`src/rtl/latch_bank_controller_pkg.sv`:
```
// Shared types and constants for the latch bank controller.
package latch_ctrl_pkg;

    typedef enum logic [2:0] {
        IDLE,
        SETUP,
        OPEN,
        CLOSE,
        ACK
    } state_t;

    localparam int OPEN_CNT_W = 4;

endpackage

```
`src/rtl/latch_bank_controller_if.sv`:
```
// Requester-side bus of the latch bank controller: two level requests with address, data and ack.
interface latch_bank_controller_if #(
    parameter int WIDTH = 8,
    parameter int AW    = 2
);
    logic             req0;
    logic             req1;
    logic [AW-1:0]    addr0;
    logic [AW-1:0]    addr1;
    logic [WIDTH-1:0] data0;
    logic [WIDTH-1:0] data1;
    logic             ack0;
    logic             ack1;

    modport master (
        output req0, req1, addr0, addr1, data0, data1,
        input  ack0, ack1
    );

    modport slave (
        input  req0, req1, addr0, addr1, data0, data1,
        output ack0, ack1
    );
endinterface

```
`src/rtl/latch_bank_controller_arb.sv`:
```
// Two-way round-robin pick; on a tie the requester that is not last_grant wins.
// Latency: combinational. Backpressure: none, the caller decides when to consume the pick.
module rr_arbiter2 (
    input  logic req0,
    input  logic req1,
    input  logic grant,
    output logic valid,
    output logic winner
);
    always_comb begin
        valid  = req0 | req1;
        winner = (req0 & req1) ? ~grant : req1;
    end
endmodule

```
`src/rtl/latch_bank_controller.sv`:
```
// Arbitrates two writers onto a transparent latch bank, sequencing data bus and enables safely.
// Latency: ack OPEN_CYCLES+3 cycles after grant; backpressure: req held until ack, one write in flight.
module latch_bank_controller
    import latch_ctrl_pkg::*;
#(
    parameter int WIDTH       = 8,
    parameter int DEPTH       = 4,
    parameter int OPEN_CYCLES = 2
) (
    input  logic                   clk,
    input  logic                   reset,
    latch_bank_controller_if.slave req_if,
    output logic [DEPTH-1:0]       latch_en,
    output logic [WIDTH-1:0]       latch_d,
    output logic                   busy,
    output logic                   grant
);
    localparam int AW = (DEPTH > 1) ? $clog2(DEPTH) : 1;

    state_t                state, state_n;
    logic [OPEN_CNT_W-1:0] cnt, cnt_n;
    logic [AW-1:0]         cap_addr, cap_addr_n;
    logic [DEPTH-1:0]      en_dec;
    logic [DEPTH-1:0]      latch_en_n;
    logic [WIDTH-1:0]      latch_d_n;
    logic                  ack0_n, ack1_n, busy_n, grant_n;
    logic                  arb_valid, arb_winner;

    rr_arbiter2 u_arb (
        .req0   (req_if.req0),
        .req1   (req_if.req1),
        .grant  (grant),
        .valid  (arb_valid),
        .winner (arb_winner)
    );

    // Out-of-range addresses decode to no enable at all.
    always_comb begin
        en_dec = '0;
        for (int i = 0; i < DEPTH; i++) begin
            if (cap_addr == AW'(i)) begin
                en_dec[i] = 1'b1;
            end
        end
    end

    // Outputs are computed for the state being entered so they come straight from flops.
    always_comb begin
        state_n    = state;
        cnt_n      = cnt;
        cap_addr_n = cap_addr;
        grant_n    = grant;
        latch_d_n  = latch_d;
        latch_en_n = '0;
        ack0_n     = 1'b0;
        ack1_n     = 1'b0;
        case (state)
            IDLE: begin
                if (arb_valid) begin
                    state_n    = SETUP;
                    grant_n    = arb_winner;
                    cap_addr_n = arb_winner ? req_if.addr1 : req_if.addr0;
                    latch_d_n  = arb_winner ? req_if.data1 : req_if.data0;
                end
            end
            SETUP: begin
                state_n    = OPEN;
                cnt_n      = OPEN_CNT_W'(OPEN_CYCLES - 1);
                latch_en_n = en_dec;
            end
            OPEN: begin
                if (cnt == '0) begin
                    state_n = CLOSE;
                end else begin
                    cnt_n      = cnt - 1'b1;
                    latch_en_n = en_dec;
                end
            end
            CLOSE: begin
                state_n = ACK;
                ack0_n  = ~grant;
                ack1_n  = grant;
            end
            ACK: begin
                state_n = IDLE;
            end
            default: begin
                state_n = IDLE;
            end
        endcase
        busy_n = (state_n != IDLE);
    end

    always_ff @(posedge clk) begin
        if (reset) begin
            state       <= IDLE;
            cnt         <= '0;
            cap_addr    <= '0;
            grant       <= 1'b1;
            latch_en    <= '0;
            latch_d     <= '0;
            busy        <= 1'b0;
            req_if.ack0 <= 1'b0;
            req_if.ack1 <= 1'b0;
        end else begin
            state       <= state_n;
            cnt         <= cnt_n;
            cap_addr    <= cap_addr_n;
            grant       <= grant_n;
            latch_en    <= latch_en_n;
            latch_d     <= latch_d_n;
            busy        <= busy_n;
            req_if.ack0 <= ack0_n;
            req_if.ack1 <= ack1_n;
        end
    end
endmodule

```
`src/flat_wrapper.sv`:
```
// flat-port wrapper written by rule: the top's interface ports become plain ports
module latch_bank_controller_flat import latch_ctrl_pkg::*;
#(
    parameter int WIDTH       = 8,
    parameter int DEPTH       = 4,
    parameter int OPEN_CYCLES = 2
)
  (clk, reset, latch_en, latch_d, busy, grant, req_if_req0, req_if_req1, req_if_addr0, req_if_addr1, req_if_data0, req_if_data1, req_if_ack0, req_if_ack1);
  latch_bank_controller_if #(.WIDTH(WIDTH), .AW(2)) req_if_i ();
  input  logic clk;
  input  logic reset;
  output logic [DEPTH-1:0] latch_en;
  output logic [WIDTH-1:0] latch_d;
  output logic busy;
  output logic grant;
  input wire logic [$bits(req_if_i.req0)-1:0] req_if_req0;
  input wire logic [$bits(req_if_i.req1)-1:0] req_if_req1;
  input wire logic [$bits(req_if_i.addr0)-1:0] req_if_addr0;
  input wire logic [$bits(req_if_i.addr1)-1:0] req_if_addr1;
  input wire logic [$bits(req_if_i.data0)-1:0] req_if_data0;
  input wire logic [$bits(req_if_i.data1)-1:0] req_if_data1;
  output wire logic [$bits(req_if_i.ack0)-1:0] req_if_ack0;
  output wire logic [$bits(req_if_i.ack1)-1:0] req_if_ack1;
  assign req_if_i.req0 = req_if_req0;
  assign req_if_i.req1 = req_if_req1;
  assign req_if_i.addr0 = req_if_addr0;
  assign req_if_i.addr1 = req_if_addr1;
  assign req_if_i.data0 = req_if_data0;
  assign req_if_i.data1 = req_if_data1;
  assign req_if_ack0 = req_if_i.ack0;
  assign req_if_ack1 = req_if_i.ack1;
  latch_bank_controller #(.WIDTH(WIDTH), .DEPTH(DEPTH), .OPEN_CYCLES(OPEN_CYCLES)) u_core (.clk(clk), .reset(reset), .req_if(req_if_i), .latch_en(latch_en), .latch_d(latch_d), .busy(busy), .grant(grant));
endmodule
```
`config.mk`:
```
export PLATFORM = ihp-sg13g2
export DESIGN_NAME = latch_bank_controller_flat
export DESIGN_NICKNAME = d
export VERILOG_FILES = /design/src/rtl/latch_bank_controller_pkg.sv /design/src/rtl/latch_bank_controller_if.sv /design/src/rtl/latch_bank_controller_arb.sv /design/src/rtl/latch_bank_controller.sv /design/src/flat_wrapper.sv
export SDC_FILE = /design/constraint.sdc
export NUM_CORES = 1
export LEC_CHECK = 0
export BUFFER_PORTS_ARGS = -buffer_cell sg13g2_buf_2
export CORE_AREA = 24 24 91 94
export DETAILED_ROUTE_END_ITERATION = 8
export DIE_AREA = 0 0 115 118
export PLACE_DENSITY = 0.77
export SETUP_SLACK_MARGIN = 0.02
export SYNTH_ARGS = -nofsm -noshare
export SYNTH_HDL_FRONTEND = slang
export SYNTH_SLANG_ARGS = --single-unit
```
`constraint.sdc`:
```
create_clock -name clk -period 2 [get_ports clk]
set_input_delay 0.1 -clock clk [delete_from_list [all_inputs] [get_ports clk]]
set_output_delay 0.1 -clock clk [all_outputs]
set_load 0.05 [all_outputs]
```
# Word-level counts from Yosys, hierarchy flattened
# Index checks and enable logic that the tools add are counted.
[op_classes]
n_lt_le_gt_ge = 0
shifts = 0
div_mod_pow = 0
n_mux = 14
bitwise = 4
add_sub_neg = 1
n_reduce_logical = 8
n_eq_ne = 7
n_mul = 0
[ops]
columns = ["operator", "n"]
rows = [
  ["$pmux 4 s2", 2],
  ["$pmux 3 s4", 1],
  ["$mux 4", 2],
  ["$mux 8", 1],
  ["$eq 3x2->1 const B", 2],
  ["$mux 3", 2],
  ["$mux 1", 5],
  ["$eq 2x2->1 const B", 2],
  ["$logic_not 4->1", 1],
  ["$reduce_and 2->1", 2],
  ["$sub 4x1->4 const B", 1],
  ["$eq 3x1->1 const B", 1],
  ["$logic_not 3->1", 1],
  ["$reduce_bool 3->1", 1],
  ["$eq 2x1->1 const B", 1],
  ["$logic_not 2->1", 1],
  ["$mux 2", 1],
  ["$ne 2x2->1 const B", 1],
  ["$not 1->1", 2],
  ["$reduce_bool 2->1", 1],
  ["$reduce_or 2->1", 1],
  ["$and 1x1->1", 1],
  ["$or 1x1->1", 1],
]
[word_totals]
word_cells = 43
latchBits = 0
ff_bits = 25
ramBits = 0
inputBits = 24
n_memories = 0
rom_bits = 0
out_inout_bits = 16

# Depth between registers and ports, before layout
[depth]
depth_word = 4
ltp_mapped = 6
ltp_nobuf = 4

# Hierarchy
# From an unflattened synthesis, not the netlist that was laid out.
[hier_totals]
cells_unflattened = 120
hier_area_um2 = 2157.3
[modules_own_cells]
columns = ["module", "seq_area_each_um2", "area_per_inst_um2", "n_inst", "cells_per_inst"]
rows = [
  ["latch_bank_controller", 1224.7, 2133.7, 1, 117],
  ["rr_arbiter2", 0.0, 23.6, 1, 3],
]

# Worst setup path before layout
# No wires, ideal clock.
[synth_path]
kind = "register to register"
from = "reg u_core.grant"
to = "reg u_core.cap_addr[0]"
period_less_slack_ns = 0.887
path_stages_with_launch = 5
required_ns = 1.868
slack_ns = 1.113
setup_time_ns = 0.132
n_path_buf = 1
arrival_ns = 0.755
path_cell_list = "dfrbpq_1 -> nand2b_1 -> and3_1 -> buf_4 -> a221oi_1"
[synth_via]
elab_chain_cells = 3
[synth_rtl]
columns = ["element", "line_no", "text"]
rows = [
  ["from (decl)", "latch_bank_controller.sv:16", "output logic grant"],
  ["from (signal assigned)", "latch_bank_controller.sv:109", "grant <= grant_n;"],
  ["$not 1->1", "latch_bank_controller_arb.sv:12", "winner = (req0 & req1) ? ~grant : req1;"],
  ["$mux 1", "latch_bank_controller_arb.sv:12", ""],
  ["$mux 2", "latch_bank_controller.sv:62", "cap_addr_n = arb_winner ? req_if.addr1 : req_if.addr0;"],
  ["to (signal assigned)", "latch_bank_controller.sv:108", "cap_addr <= cap_addr_n;"],
  ["to (decl)", "latch_bank_controller.sv:22", "logic [AW-1:0] cap_addr, cap_addr_n;"],
]
# No other way between the ends.
# A chain may end at the register's enable or synchronous reset.

# Final worst setup path
[layout_path]
from = "reg u_core.state[0]"
to = "reg u_core.latch_d[2]"
[layout_via]
elab_chain_cells = 2
[layout_rtl]
columns = ["element", "line_no", "text"]
rows = [
  ["from (decl)", "latch_bank_controller.sv:20", "state_t state, state_n;"],
  ["from (signal assigned)", "latch_bank_controller.sv:106", "state <= state_n;"],
  ["$logic_not 3->1", "latch_bank_controller.sv:57", "case (state)"],
  ["$reduce_and 2->1 (no source line)", "n/a", ""],
  ["to (signal assigned)", "latch_bank_controller.sv:111", "latch_d <= latch_d_n;"],
  ["to (decl)", "latch_bank_controller.sv:14", "output logic [WIDTH-1:0] latch_d,"],
]
# No other way between the ends.

==> flow_metrics.env <==
export IMPL_cp_max_fo=8
export IMPL_numClockSinks=25
export IMPL_hpwl_mm=3.53
export IMPL_post_cts_setup_buffers=0
export IMPL_worstSkewPairLatency_ns=0.22
export IMPL_fp_dieH_um=118
export IMPL_rsz0062_at_grt="false"
export IMPL_p_leak_nw=111
export IMPL_grtUsageTotal=0.0464
export IMPL_avgRoutedWirePerCell_um=21.9
export IMPL_p_clk_frac=0.116
export IMPL_ys_types=28
export IMPL_path_clk_slew_ns=0.08
export IMPL_synth_largest_area_cell="dfrbpq_1"
export IMPL_drtAntennaViolNets=0
export IMPL_status="finished, final reports clean"
export IMPL_setup_violations_final=0
export IMPL_root_buffer="buf_2"
export IMPL_rows=17
export IMPL_grt_pass1_vias=1038
export IMPL_cts_inserted_buffers=5
export IMPL_critPathRequiredTime_ns=2.07
export IMPL_core_area_um2=4290
export IMPL_totalWireLength_mm=4.25
export IMPL_fin_hold_ws_ns=0.0507
export IMPL_slew_headroom=0.881
export IMPL_syn_cell_area_um2=2160
export IMPL_grt_max_degree=9
export IMPL_swShare=0.289
export IMPL_end_kind="flop"
export IMPL_start_util=0.504
export IMPL_cts_tree="built"
export IMPL_cts_hold_buffers=0
export IMPL_stdcell_area_um2=2720
export IMPL_arrival_ns=1.23
export IMPL_synth_seq_cells=25
export IMPL_cap_violations=0
export IMPL_syn_instance_count=122
export IMPL_setup_tns_ns=0
export IMPL_critPathKind="flop to flop"
export IMPL_drv_slew=0
export IMPL_die_area_um2=13600
export IMPL_ys_warn_count=1
export IMPL_gp_congestion=0.540
export IMPL_drt_iter0_drc=100
export IMPL_period_share=0.578
export IMPL_hp_class="input pin to flop"
export IMPL_vias_per_cell=5.13
export IMPL_synth_avg_cell_area_um2=17.7
export IMPL_n_antenna_cell=0
export IMPL_start_kind="flop"
export IMPL_drc=0
export IMPL_cts_resized=0
export IMPL_period_needed_ns=1.16
export IMPL_drv_fanout=0
export IMPL_fin_util=0.635
export IMPL_drive_above_1_share=0.237
export IMPL_comb_power_share=0.269
export IMPL_ios=40
export IMPL_yosysSeqAreaShare=0.567
export IMPL_synthFlopType="dfrbpq_1"
export IMPL_area_growth_pct=26.1
export IMPL_power_frac_seq=0.616
export IMPL_switchingPower_w=0.000405
export IMPL_max_freq_mhz=866
export IMPL_irDropWorstVdd_mv=6.13
export IMPL_htree_levels=2
export IMPL_skew_ns=0.00882
export IMPL_taps=0
export IMPL_fillCellCount=220
export IMPL_synth_top_cells_by_area="dfrbpq_1, a221oi_1, nand2b_1"
export IMPL_fin_nets=217
export IMPL_grt_overflow=0
export IMPL_die_w_um=115
export IMPL_power_density_nw_per_um2=514
export IMPL_tightestPinTransition_ns=0.300
export IMPL_portBuffers=39
export IMPL_antenna_found_initial=0
export IMPL_first_pass_iters=4
export IMPL_clockBufferDepth=2
export IMPL_vias=995
export IMPL_intPower_w=0.000994
export IMPL_finalHoldViolations=0
export IMPL_synth_top_area_frac=0.567
export IMPL_grt_pass1_wl_mm=6.69
export IMPL_dpl_cell_area_um2=2660
critical path, stage by stage, from the launching register on:
cell,delay (ns)
dfrbpq_1,0.26
nor3_2,0.20
nand3b_1,0.20
buf_1,0.19
a221oi_1,0.16
power by group through the flow:
stage / logic, W / clock network, W / registers, W
after floorplan: 0.000164 / 0 / 0.000977
after global placement: 0.000367 / 0 / 0.000871
after detailed placement: 0.000376 / 0 / 0.000876
after CTS: 0.000377 / 0.000167 / 0.000860
after global routing: 0.000409 / 0.000190 / 0.000868
final: 0.000376 / 0.000162 / 0.000861
sequential cells by signal, summed over array words and instances, names as in the netlist:
register / cells
u_core.cnt: 4
u_core.latch_d: 8
u_core.state: 3
u_core.req_if.ack1: 1
u_core.cap_addr: 2
u_core.latch_en: 4
u_core.busy: 1
u_core.grant: 1
u_core.req_if.ack0: 1
worst paths after layout:
path | start | endpoint | slack [ns] | cells after the start
worst max register to register | u_core.state[0] | u_core.latch_d[2] | 0.84 | 4
worst min-delay path | req_if_data0[0] | u_core.latch_d[0] | 0.05 | 3
worst max-delay path | u_core.state[0] | u_core.latch_d[2] | 0.84 | 4
worst min register to register | u_core.cap_addr[1] | u_core.latch_en[0] | 0.30 | 1
routing by layer:
metal	vias up	wire length (µm)	track usage	part of all wire
Metal1	553	-	-	-
Metal2	428	2380	0.119	0.56
Metal3	14	1840	0.0707	0.43
Metal4	0	36	0	0.0085
Metal5	-	0	0	0
stage by stage:
step / setup slack [ns] / total power [W] / cells
2_1_floorplan: 1.11 / 0.00114 / 146
3_3_place_gp: 0.961 / 0.00124 / 186
3_5_place_dp: 0.893 / 0.00125 / 186
4_1_cts: 0.846 / 0.00140 / 194
5_1_grt: 0.708 / 0.00147 / 194
6_report: 0.845 / 0.00140 / 194
cells in the mapped netlist (2+ instances only):
master / number
dfrbpq_1: 25
nor2_1: 14
nand2_1: 4
nor4_1: 4
buf_4: 2
nand2b_1: 14
nand3b_1: 2
inv_1: 14
buf_1: 2
a21o_1: 3
nand3_1: 3
a21oi_1: 3
nor3_1: 7
a221oi_1: 10
and2_1: 2
layout make-up:
cell class	instances	area (µm²)	area share
Tie cell	25	181	0.0666
Inverter	14	76.2	0.0280
Clock buffer	5	45.4	0.0167
Multi-Input combinational cell	76	775	0.284
Timing Repair Buffer	46	405	0.149
Clock inverter	3	16.3	0.00600
Sequential cell	25	1220	0.450
cells in the final DEF, fill, tap and decap left out, drive strengths merged, types with 4 or more instances in the layout:
cell type	n
tiehi	25
nand2b	14
buf	51
nor4	4
a221oi	10
nor2	14
dfrbpq	25
nor3	8
inv	17
nand2	4
cell families after synthesis:
family          Yosys count  share of synthesized area
other cells               1                    0.00336
simple gates             56                      0.237
mux                       1                    0.00840
compound gates           18                      0.107
buf+inv                  20                     0.0706
xor+xnor                  1                    0.00672
flops                    25                      0.567
Note: power is estimated with default switching activity, not from simulation.
